## src/rtl/gen_fip_dot_prod_ctrl.sv

```systemverilog
// gen_fip_dot_prod_ctrl
// Sequential signed fixed-point dot-product controller. It takes element pairs
// over a valid/ready handshake and sends one request per pair to an external
// start/done multiplier. It sums the returned products and presents the total
// with a one-cycle done pulse.
// Optional feature macro: GEN_FIP_DOT_SAT_EN. When it is defined, the
// accumulator saturates and o_sat is sticky. When it is undefined, the sum
// wraps modulo 2^RES_W and o_sat is tied low.
module gen_fip_dot_prod_ctrl #(
    parameter int IN_INT_W     = 1,
    parameter int IN_FRACT_W   = 5,
    parameter int VEC_LEN      = 4,
    parameter int ACC_INT_W    = 3,
    parameter int MULT_TIMEOUT = 15
) (
    input  logic                                clk,
    input  logic                                rst,
    input  logic                                sw_rst,
    input  logic                                i_start_pls,
    input  logic                                i_elem_vld,
    output logic                                o_elem_rdy,
    input  logic [IN_INT_W+IN_FRACT_W-1:0]      i_num1,
    input  logic [IN_INT_W+IN_FRACT_W-1:0]      i_num2,
    output logic                                o_mult_start_pls,
    output logic [IN_INT_W+IN_FRACT_W-1:0]      o_mult_num1,
    output logic [IN_INT_W+IN_FRACT_W-1:0]      o_mult_num2,
    input  logic                                i_mult_done_pls,
    input  logic [2*(IN_INT_W+IN_FRACT_W)-1:0]  i_mult_res,
    output logic                                o_done_pls,
    output logic [ACC_INT_W+2*IN_FRACT_W-1:0]   o_res,
    output logic                                o_busy,
    output logic                                o_sat,
    output logic                                o_err_pls
);

    localparam int IN_W   = IN_INT_W + IN_FRACT_W;
    localparam int PROD_W = 2 * IN_W;
    localparam int RES_W  = ACC_INT_W + 2 * IN_FRACT_W;
    localparam int CNT_W  = (VEC_LEN > 1) ? $clog2(VEC_LEN) : 1;
    localparam int TMO_W  = $clog2(MULT_TIMEOUT + 1);

    typedef enum logic [2:0] {
        IDLE,
        WAIT_ELEM,
        ISSUE,
        WAIT_RES,
        DONE
    } state_t;

    state_t             state;
    state_t             state_nxt;
    logic [CNT_W-1:0]   elem_cnt;
    logic [TMO_W-1:0]   tmo_cnt;
    logic [RES_W-1:0]   acc;
    logic [RES_W-1:0]   acc_upd;
    logic [RES_W-1:0]   prod_sext;
    logic               acc_en;
    logic               last_elem;
    logic               start_acc;

    assign start_acc        = (state == IDLE) && i_start_pls;
    assign last_elem        = (elem_cnt == CNT_W'(VEC_LEN - 1));
    assign o_elem_rdy       = (state == WAIT_ELEM);
    assign o_mult_start_pls = (state == ISSUE);
    assign prod_sext        = RES_W'($signed(i_mult_res));

`ifdef GEN_FIP_DOT_SAT_EN
    logic [RES_W:0] sum_ext;
    logic           ovf;
    logic           sat_q;

    assign sum_ext = {prod_sext[RES_W-1], prod_sext} + {acc[RES_W-1], acc};
    assign ovf     = sum_ext[RES_W] ^ sum_ext[RES_W-1];
    assign acc_upd = !ovf           ? sum_ext[RES_W-1:0] :
                     sum_ext[RES_W] ? {1'b1, {(RES_W-1){1'b0}}} :
                                      {1'b0, {(RES_W-1){1'b1}}};
    assign o_sat   = sat_q;

    // Sticky saturation flag, cleared when a new vector starts
    always_ff @(posedge clk or posedge rst) begin
        if (rst) begin
            sat_q <= 1'b0;
        end else if (sw_rst || start_acc) begin
            sat_q <= 1'b0;
        end else if (acc_en && ovf) begin
            sat_q <= 1'b1;
        end
    end
`else
    assign acc_upd = acc + prod_sext;
    assign o_sat   = 1'b0;
`endif

    // State register
    always_ff @(posedge clk or posedge rst) begin
        if (rst) begin
            state <= IDLE;
        end else if (sw_rst) begin
            state <= IDLE;
        end else begin
            state <= state_nxt;
        end
    end

    // Next state, accumulate strobe and the timeout error pulse
    always_comb begin
        state_nxt = state;
        acc_en    = 1'b0;
        o_err_pls = 1'b0;
        case (state)
            IDLE: begin
                if (i_start_pls) state_nxt = WAIT_ELEM;
            end
            WAIT_ELEM: begin
                if (i_elem_vld) state_nxt = ISSUE;
            end
            ISSUE: begin
                if (i_mult_done_pls) begin
                    acc_en    = 1'b1;
                    state_nxt = last_elem ? DONE : WAIT_ELEM;
                end else begin
                    state_nxt = WAIT_RES;
                end
            end
            WAIT_RES: begin
                if (i_mult_done_pls) begin
                    acc_en    = 1'b1;
                    state_nxt = last_elem ? DONE : WAIT_ELEM;
                end else if (tmo_cnt == TMO_W'(MULT_TIMEOUT)) begin
                    o_err_pls = 1'b1;
                    state_nxt = IDLE;
                end
            end
            DONE: begin
                state_nxt = IDLE;
            end
            default: begin
                state_nxt = IDLE;
            end
        endcase
    end

    // Datapath: operands, accumulator, counters, result and status registers
    always_ff @(posedge clk or posedge rst) begin
        if (rst) begin
            o_mult_num1 <= '0;
            o_mult_num2 <= '0;
            acc         <= '0;
            elem_cnt    <= '0;
            tmo_cnt     <= '0;
            o_res       <= '0;
            o_done_pls  <= 1'b0;
            o_busy      <= 1'b0;
        end else if (sw_rst) begin
            o_mult_num1 <= '0;
            o_mult_num2 <= '0;
            acc         <= '0;
            elem_cnt    <= '0;
            tmo_cnt     <= '0;
            o_res       <= '0;
            o_done_pls  <= 1'b0;
            o_busy      <= 1'b0;
        end else begin
            o_done_pls <= (state == DONE);
            if (state == DONE) begin
                o_res <= acc;
            end
            if (start_acc) begin
                o_busy <= 1'b1;
            end else if (o_done_pls || o_err_pls) begin
                o_busy <= 1'b0;
            end
            if ((state == WAIT_ELEM) && i_elem_vld) begin
                o_mult_num1 <= i_num1;
                o_mult_num2 <= i_num2;
            end
            if (start_acc) begin
                tmo_cnt <= '0;
            end else if (state == ISSUE) begin
                tmo_cnt <= TMO_W'(1);
            end else if (state == WAIT_RES) begin
                tmo_cnt <= tmo_cnt + TMO_W'(1);
            end
            if (start_acc) begin
                acc      <= '0;
                elem_cnt <= '0;
            end else if (acc_en) begin
                acc <= acc_upd;
                if (!last_elem) begin
                    elem_cnt <= elem_cnt + CNT_W'(1);
                end
            end
        end
    end

endmodule

```

## config.mk

```make
export PLATFORM = asap7
export DESIGN_NAME = gen_fip_dot_prod_ctrl
export DESIGN_NICKNAME = d
export VERILOG_FILES = /design/src/rtl/gen_fip_dot_prod_ctrl.sv
export SDC_FILE = /design/constraint.sdc
export NUM_CORES = 1
export LEC_CHECK = 0
export ABC_CLOCK_PERIOD_IN_PS = 911
export BUFFER_PORTS_ARGS = -buffer_cell BUFx3_ASAP7_75t_R
export CORE_MARGIN = 1
export CORE_UTILIZATION = 34
export CORNER = TC
export CTS_CLUSTER_SIZE = 20
export DETAILED_ROUTE_END_ITERATION = 6
export SKIP_CTS_REPAIR_TIMING = 1
export SLEW_MARGIN = 5
export SYNTH_ARGS = -nofsm -noshare
export SYNTH_HDL_FRONTEND = slang
export SYNTH_SLANG_ARGS = --single-unit
export TNS_END_PERCENT = 20
```

## constraint.sdc

```tcl
# times in ps, capacitances in fF
create_clock -name clk -period 911 [get_ports clk]
set_input_delay 182.2 -clock clk [delete_from_list [all_inputs] [get_ports clk]]
set_output_delay 182.2 -clock clk [all_outputs]
set_load 10 [all_outputs]
```

==> results.txt, run 1 <==
status: complete, no violations
Sw Ratio: 0.398
ANT cells: 0
Pint: 0.0000678 W
Synth Flop Type: DFFASRHQNx1
post-route cell area: 53.4 um2
CTS Buf Count: 5
synth unique cells: 41
Max FO, Critical Path: 10
Via Count: 3,059
routability cong.: 0.499
Rows: 41
TritonRoute pass-1 iters: 3
CP startpoint kind: flop
Cells after Synth: 308
clk_skew: 3.58 ps
Hold Crit Class: reg -> reg
number of DRC markers in iteration 0: 83
fin nets: 439
Clock transition at path regs: 28 ps
Die Span Y: 13.4 um
CORE AREA: 125 um2
routed wire length: 837 um
GR peak layer: M2
port bufs: 59
fill count: 653
fin util: 0.428
Final Slew Violations: 0
FFs w/ async S/R, synth: 1.00
Worst VDD drop: 1340 uV
gr usage total: 0.0586
most frequent cell after synthesis: INVx1
power share of the sequential group: 0.364
Die W: 13.4 um
Post-Place Worst Slack: 433 ps
period utilization: 0.534
die area: 179 um2
vias in the first global route: 2,910
Worst EP required: 729 ps
Lkg Pwr: 39.2 nW
Routed Antenna Nets: 0
I/O pin count: 61
share of layout cells above drive strength 1: 0.328
DR DRC count: 0
Setup crit end kind: output port
GRT M2 Usage: 0.131
Ys Warns: 1
Seq/Total Area, Yosys: 0.423
starting density of the core: 0.351
CTS tree: done
Max Cap Violations: 0
final hold violations: 0
Post-DP Area: 52.3 um2
Pwr Total: 0.000113 W
FF+latch count, synth: 49
min Tclk post-route: 486 ps
critical path class: reg -> out
sum of negative setup slack: 0 ps
mapped cell area: 43.9 um2
share of the synthesized area in the top cell type: 0.423
CTS sink count: 49
largest net degree at the start of global routing: 50
Avg Cell Area, Syn: 0.143 um2
fmax: 2060 MHz
routing usage on M3: 0.116
PD cells: 2110 mW/mm2
largest area contributor in the netlist: DFFASRHQNx1
CTS root buf: BUFx4
relative slew slack: 0.329
crit path DAT: 304 ps
Max H-tree Level: 2
Psw: 0.0000448 W
Commonest cells post-synth: 54 x INVx1, 49 x DFFASRHQNx1, 19 x AND2x2
PnR worst setup slack: 425 ps
first-pass GRT wire length: 1370 um
RSZ-0062 raised after global routing: no
clock latency on the worst-skew pair: 59 ps
gr ovfl total: 0
post-DR wirelength/cell: 1.70 um
Max clock buf depth: 2
Area Growth Syn to Fin: 21.6%
Comb power frac: 0.305
main area contributors after synthesis: DFFASRHQNx1 42%, AO22x1 5.4%, INVx1 5.4%
clock power share: 0.331
DP HPWL: 662 um
Worst-Margin Slew: 215 ps
M4 usage: 0.0163
final setup fails: 0
drt via density: 6.23
[placed cells by master, fill, tap and decap left out, drive strengths merged, types with 2 or more instances in the layout]
cell,count
OR2,9
INV,59
AO21,15
AND2,19
DFFASRHQN,49
OA21,4
TIEHI,49
MAJ,4
BUF,65
OAI22,16
AO32,5
OA211,7
AND3,17
XNOR2,17
AO221,2
AO22,18
OR3,9
OR4,6
NAND2,11
AND4,5
OAI21,5
NOR2,5
XOR2,3
[kinds of logic (layout without fill, tap and decap cells)]
kind of cell | count (synthesis) | after routing | synth area share
flops | 49 | 49 | 0.423
simple gates | 82 | 82 | 0.170
buf+inv | 72 | 125 | 0.0883
fa+ha+maj | 5 | 5 | 0.0166
xor+xnor | 20 | 20 | 0.0760
compound gates | 78 | 78 | 0.224
other cells | 2 | 50 | 0.00199
[routing by layer]
layer / part of all wire / wire length, um
M7: 0 / 0
M6: 0 / 0
M5: 0.048 / 40
M4: 0.069 / 58
M3: 0.49 / 406
M2: 0.40 / 332
[cell type report]
type                    count  area, um2  area share
repair buffers             59       5.16      0.0966
multi-input cells         185       21.4       0.400
tie cells                  50       2.19      0.0409
clock buffers               6      0.714      0.0134
flip-flops and latches     49       18.6       0.348
inverters                  58       2.62      0.0491
clock inverters             2      0.394     0.00737
well taps                  82       2.39      0.0448
[worst paths after layout]
check | from | depth (start not counted) | slack, ps | endpoint
min in group asynchronous | rst | 2 | 163 | o_mult_num1[2]
hold reg to reg | o_res[6] | 1 | 56 | o_res[6]
hold / removal | o_res[6] | 1 | 56 | o_res[6]
setup reg to reg | acc[0] | 10 | 538 | acc[6]
setup / recovery | state[2] | 5 | 425 | o_err_pls
max in group asynchronous | rst | 2 | 701 | tmo_cnt[2]
[metrics by stage]
step	cells	hold WS, ps
floorplan	356	55.2
global placement	483	57.5
detailed placement	483	57.2
CTS	491	56.8
global route	491	57.8
finish	491	56.1
[critical path, cell delays in order (launching register included)]
cell and delay [ps]:
DFFASRHQNx1 96, INVx2 23, OR3x1 39, OR4x1 44, INVx1 11, BUFx3 30
[power groups by stage]
stage | Clock, W | Sequential [W] | Combinational (W)
3_5_place_dp | 0 | 0.0000423 | 0.0000345
5_1_grt | 0.0000400 | 0.0000411 | 0.0000362
2_1_floorplan | 0 | 0.0000413 | 0.0000281
6_report | 0.0000373 | 0.0000410 | 0.0000344
4_1_cts | 0.0000383 | 0.0000410 | 0.0000346
3_3_place_gp | 0 | 0.0000423 | 0.0000343
[flip-flops by register name, indices dropped and copies added, names as in the netlist]
name,cells
acc,13
o_res,13
o_mult_num1,6
o_mult_num2,6
tmo_cnt,4
state,3
elem_cnt,2
o_busy,1
o_done_pls,1
(Power assumes the default switching activity.)
==> run 2, diff against run 1 <==
--- a/config.mk
+++ b/config.mk
@@ -5,7 +5,7 @@
 export SDC_FILE = /design/constraint.sdc
 export NUM_CORES = 1
 export LEC_CHECK = 0
-export ABC_CLOCK_PERIOD_IN_PS = 911
+export ABC_CLOCK_PERIOD_IN_PS = 510
 export BUFFER_PORTS_ARGS = -buffer_cell BUFx3_ASAP7_75t_R
 export CORE_MARGIN = 1
 export CORE_UTILIZATION = 34
==> constraint.sdc (replaced) <==
# times in ps, capacitances in fF
create_clock -name clk -period 510 [get_ports clk]
set_input_delay 102 -clock clk [delete_from_list [all_inputs] [get_ports clk]]
set_output_delay 102 -clock clk [all_outputs]
set_load 10 [all_outputs]
==> run 2 against run 1 <==
Via count is 2.7% higher. Clock skew is 0.28 ps higher. Combinational power is 79% higher. Routed wire length is 2.7% higher. Clock power is 79% higher. Critical path type unchanged. Largest cell class unchanged. Largest power group unchanged.
==> results.txt, run 2 (same netlist as run 1, synthesis figures left out) <==
status: complete, no violations
Via Count: 3,143 (+2.7%)
Worst VDD drop: 2170 uV (+62%)
post-DR wirelength/cell: 1.75 um (+2.7%)
clock latency on the worst-skew pair: 59 ps (about the same)
Worst-Margin Slew: 217 ps (+2.62 ps)
CTS root buf: BUFx4
first-pass GRT wire length: 1390 um (+1.2%)
TritonRoute pass-1 iters: 4 (+1)
final hold violations: 0 (unchanged)
relative slew slack: 0.321 (-0.00818)
gr ovfl total: 0 (unchanged)
routability cong.: 0.512 (+2.7%)
Rows: 41 (unchanged)
Routed Antenna Nets: 0 (unchanged)
Max FO, Critical Path: 10 (unchanged)
die area: 179 um2 (unchanged)
share of layout cells above drive strength 1: 0.328 (unchanged)
Setup crit end kind: output port
Max Cap Violations: 0 (unchanged)
ANT cells: 0 (unchanged)
drt via density: 6.40 (+2.7%)
fin nets: 439 (unchanged)
gr usage total: 0.0597 (+0.00116)
most common cell after layout, fill and taps aside: BUFx3
vias in the first global route: 2,968 (+2.0%)
Die Span Y: 13.4 um (unchanged)
period utilization: 0.805
Clock transition at path regs: 28 ps (about the same)
top flop regs: acc (13), o_res (13)
Lkg Pwr: 39.2 nW (about the same)
final setup fails: 0 (unchanged)
Max H-tree Level: 2 (unchanged)
Area Growth Syn to Fin: 21.2%
most frequent cells in the layout: 59 x BUFx3, 53 x INVx1, 49 x DFFASRHQNx1, 49 x TIEHIx1, 19 x AND2x2
number of DRC markers in iteration 0: 68 (-18%)
M2 WL: 341 um (+2.7%)
CTS Buf Count: 5 (unchanged)
CTS sink count: 49 (unchanged)
Final Slew Violations: 0 (unchanged)
Worst EP required: 408 ps (-321 ps)
CTS tree: done
I/O pin count: 61 (unchanged)
CP startpoint kind: flop
Max clock buf depth: 2 (unchanged)
port bufs: 59 (unchanged)
PD cells: 3790 mW/mm2 (+80%)
CORE AREA: 125 um2 (unchanged)
fmax: 2440 MHz
post-route cell area: 53.2 um2 (-0.38%)
M3 WL post-DR: 419 um (+3.2%)
starting density of the core: 0.351 (unchanged)
RSZ-0062 raised after global routing: no
largest net degree at the start of global routing: 50 (unchanged)
sum of negative setup slack: 0 ps (unchanged)
DR DRC count: 0 (unchanged)
Hold Crit Class: reg -> reg
critical path class: reg -> out
DP HPWL: 680 um (+2.7%)
routed wire length: 860 um (+2.7%)
Die W: 13.4 um (unchanged)
clk_skew: 3.86 ps (+0.282 ps)
min Tclk post-route: 410 ps
Post-DP Area: 52.3 um2 (unchanged)
DR WL M4: 61 um (+5.2%)
crit path DAT: 308 ps (+4 ps)
==> run 2: cell types whose count changed in the layout (fill, tap and decap cells not counted), sizes merged <==
cell     previous run  this run
BUF                65        66
CKINVDC             1         0
==> run 2: worst paths after layout <==
kind / slack (ps) / end / start / cells after the start
min in group asynchronous: 85 / acc[1] / rst / 2
hold reg to reg: 56 / o_res[3] / o_res[3] / 1
max in group asynchronous: 378 / tmo_cnt[1] / rst / 2
setup / recovery: 100 / o_err_pls / state[2] / 5
setup reg to reg: 140 / acc[6] / acc[0] / 10
hold / removal: 56 / o_res[3] / o_res[3] / 1
==> run 2: layout make-up <==
type                       instances  area (um2)
timing repair buffer              59        5.16
fill                             653        71.7
tie                               50        2.19
multi-input combinational        185        21.4
clock inverter                     1       0.117
tap                               82        2.39
clock buffer                       7       0.787
sequential                        49        18.6
inverter                          58        2.62
==> run 2: report_power, final <==
group / switching (W) / internal, W / leakage, nW / total, W
Combinational: 0.0000380 / 0.0000236 / 31.1 / 0.0000616
Sequential: 0.00000403 / 0.0000692 / 6.97 / 0.0000733
Clock: 0.0000372 / 0.0000294 / 1.13 / 0.0000666
==> run 2: critical path, cell delays in order (launching register included) <==
cell         delay [ps]
DFFASRHQNx1          97
INVx2                24
OR3x1                40
OR4x1                45
INVx1                11
BUFx3                30
==> run 2: metal layers <==
layer / up-vias / global-route usage / share of wire
M7: - / 0 / 0
M6: 0 / 0 / 0
M5: 0 / 0.0237 / 0.044
M4: 35 / 0.0163 / 0.071
M3: 148 / 0.119 / 0.49
M2: 1775 / 0.134 / 0.40
M1: 1185 / - / -
==> run 2: through the flow <==
step	power, W	worst slack [ps]	cells	hold WS, ps	utilization
floorplan	0.000124	142	356	55.2	-
global placement	0.000137	115	483	57.5	0.419
detailed placement	0.000137	111	483	58.1	0.419
CTS	0.000203	99.7	491	55.7	0.426
global route	0.000209	87.3	491	53.8	0.426
finish	0.000201	99.7	491	56.2	0.426
==> run 3, diff against run 2 <==
--- a/config.mk
+++ b/config.mk
@@ -5,7 +5,7 @@
 export SDC_FILE = /design/constraint.sdc
 export NUM_CORES = 1
 export LEC_CHECK = 0
-export ABC_CLOCK_PERIOD_IN_PS = 510
+export ABC_CLOCK_PERIOD_IN_PS = 400
 export BUFFER_PORTS_ARGS = -buffer_cell BUFx3_ASAP7_75t_R
 export CORE_MARGIN = 1
 export CORE_UTILIZATION = 34
==> constraint.sdc (replaced) <==
# times in ps, capacitances in fF
create_clock -name clk -period 400 [get_ports clk]
set_input_delay 80 -clock clk [delete_from_list [all_inputs] [get_ports clk]]
set_output_delay 80 -clock clk [all_outputs]
set_load 10 [all_outputs]
==> run 3 against run 2 <==
First-iteration DRC count is 21% higher. Die area stayed put. Register-to-register slack worse by 110 ps. Hold slack worse by 22 ps. Combinational power is 28% higher. Highest routed layer unchanged.
==> results.txt, run 3 (same netlist as run 1, synthesis figures left out) <==
post-route cell area: 53.6 um2 (+0.71%)
FF+latch area: 18.6 um2 (unchanged)
Hold Crit Class: in -> reg
Worst-Margin Slew: 213 ps (-4.66 ps)
relative slew slack: 0.336 (+0.0146)
CP startpoint: state[0]
TritonRoute pass-1 iters: 4 (unchanged)
Clock transition at path regs: 28 ps (about the same)
Rows: 41 (unchanged)
Die Span Y: 13.4 um (unchanged)
CTS tree: done
vias in the first global route: 2,954 (-0.47%)
crit path DAT: 292 ps (-16 ps)
top flop regs: acc (13), o_res (13)
clk_skew: 3.39 ps (-0.467 ps)
number of DRC markers in iteration 0: 82 (+21%)
fill count: 637 (-2.5%)
Max FO, Critical Path: 10 (unchanged)
FF-to-FF Start: acc[0]
status: complete, no violations
DR DRC count: 0 (unchanged)
CTS sink count: 49 (unchanged)
most common cell after layout, fill and taps aside: BUFx3
DP HPWL: 665 um (-2.3%)
Post-DP Area: 52.5 um2 (+0.33%)
min Tclk post-route: 372 ps
final hold violations: 0 (unchanged)
ANT cells: 0 (unchanged)
post-DR wirelength/cell: 1.73 um (-0.98%)
clock latency on the worst-skew pair: 59 ps (about the same)
Final Slew Violations: 0 (unchanged)
Via Count: 3,091 (-1.7%)
gr ovfl total: 0 (unchanged)
PD cells: 4790 mW/mm2 (+27%)
routed wire length: 855 um (-0.58%)
Lkg Pwr: 39.6 nW (+1.0%)
Setup crit end kind: output port
CP startpoint kind: flop
RSZ-0062 raised after global routing: no
Max clock buf depth: 2 (unchanged)
CTS Buf Count: 5 (unchanged)
fin nets: 441 (+0.46%)
CTS root buf: BUFx4
port bufs: 59 (unchanged)
starting density of the core: 0.351 (unchanged)
I/O pin count: 61 (unchanged)
Routed Antenna Nets: 0 (unchanged)
Max H-tree Level: 2 (unchanged)
first-pass GRT wire length: 1400 um (+0.65%)
final setup fails: 0 (unchanged)
routability cong.: 0.518 (+1.2%)
Worst Hold Depth: 2 (+1)
critical path class: reg -> out
area of the multi-input gates: 21.4 um2 (unchanged)
gr usage total: 0.0600 (+0.000256)
most frequent cells in the layout: 61 x BUFx3, 53 x INVx1, 49 x DFFASRHQNx1, 49 x TIEHIx1, 19 x AND2x2
CORE AREA: 125 um2 (unchanged)
Max Cap Violations: 0 (unchanged)
fmax: 2690 MHz
worst r2r path cells: 10 (unchanged)
die area: 179 um2 (unchanged)
largest net degree at the start of global routing: 50 (unchanged)
Hold Crit Start: i_num2[5]
drt via density: 6.27 (-2.1%)
Die W: 13.4 um (unchanged)
Worst EP required: 320 ps (-88 ps)
share of layout cells above drive strength 1: 0.331 (+0.00327)
sum of negative setup slack: 0 ps (unchanged)
Worst VDD drop: 2730 uV (+26%)
Area Growth Syn to Fin: 22.0%
period utilization: 0.931
-- run 3: cell count changes in the layout (fill, tap and decap cells not counted) --
| cell | change |
|---|---|
| BUFx2 | -1 |
| BUFx3 | +2 |
| CKINVDCx5p33 | +1 |
| INVx3 | +1 |
| INVx6 | -1 |
-- run 3: worst max-delay path, stage by stage, from the launching register on --
cell         delay [ps]
DFFASRHQNx1          96
OR3x1                48
OR4x1                45
INVx1                11
BUFx3                30
-- run 3: worst paths after layout --
path                             endpoint  slack (ps)
max in group asynchronous      tmo_cnt[0]         292
setup reg to reg                   acc[6]          32
min in group asynchronous  o_mult_num2[1]          63
setup / recovery                o_err_pls          28
hold / removal             o_mult_num2[5]          35
hold reg to reg                  o_res[3]          56
-- run 3: area by class of cell --
| class | instances | share of cell area |
|---|---|---|
| clock buffers | 6 | 0.0133 |
| clock inverters | 2 | 0.00734 |
| inverters | 58 | 0.0490 |
| multi-input cells | 185 | 0.399 |
| flip-flops and latches | 49 | 0.347 |
| well taps | 82 | 0.0446 |
| tie cells | 50 | 0.0408 |
| repair buffers | 61 | 0.0996 |
-- run 3: layer usage --
layer | part of all wire | wire length [um] | vias up | GRT usage
M3 | 0.48 | 411 | 157 | 0.117
M5 | 0.041 | 35 | 0 | 0.0223
M1 | - | - | 1188 | -
M2 | 0.41 | 352 | 1708 | 0.140
M7 | 0 | 0 | - | 0
M4 | 0.064 | 55 | 38 | 0.0157
M6 | 0 | 0 | 0 | 0
-- run 3: power by group --
group          internal [W]  total [W]  switching [W]
Combinational     0.0000302  0.0000786      0.0000483
Sequential        0.0000882  0.0000933     0.00000507
Clock             0.0000361  0.0000851      0.0000489
-- run 3: stage by stage --
step                      hold WS, ps  total power (W)  worst slack (ps)  utilization  std cells
after CTS                        32.7         0.000260              26.2        0.429        493
after global placement           57.7         0.000175              27.1        0.420        485
final                            34.6         0.000257              27.7        0.429        493
after floorplan                  55.2         0.000158              49.1            -        356
after global routing             30.6         0.000269              17.5        0.429        493
after detailed placement         57.5         0.000175              23.7        0.420        485
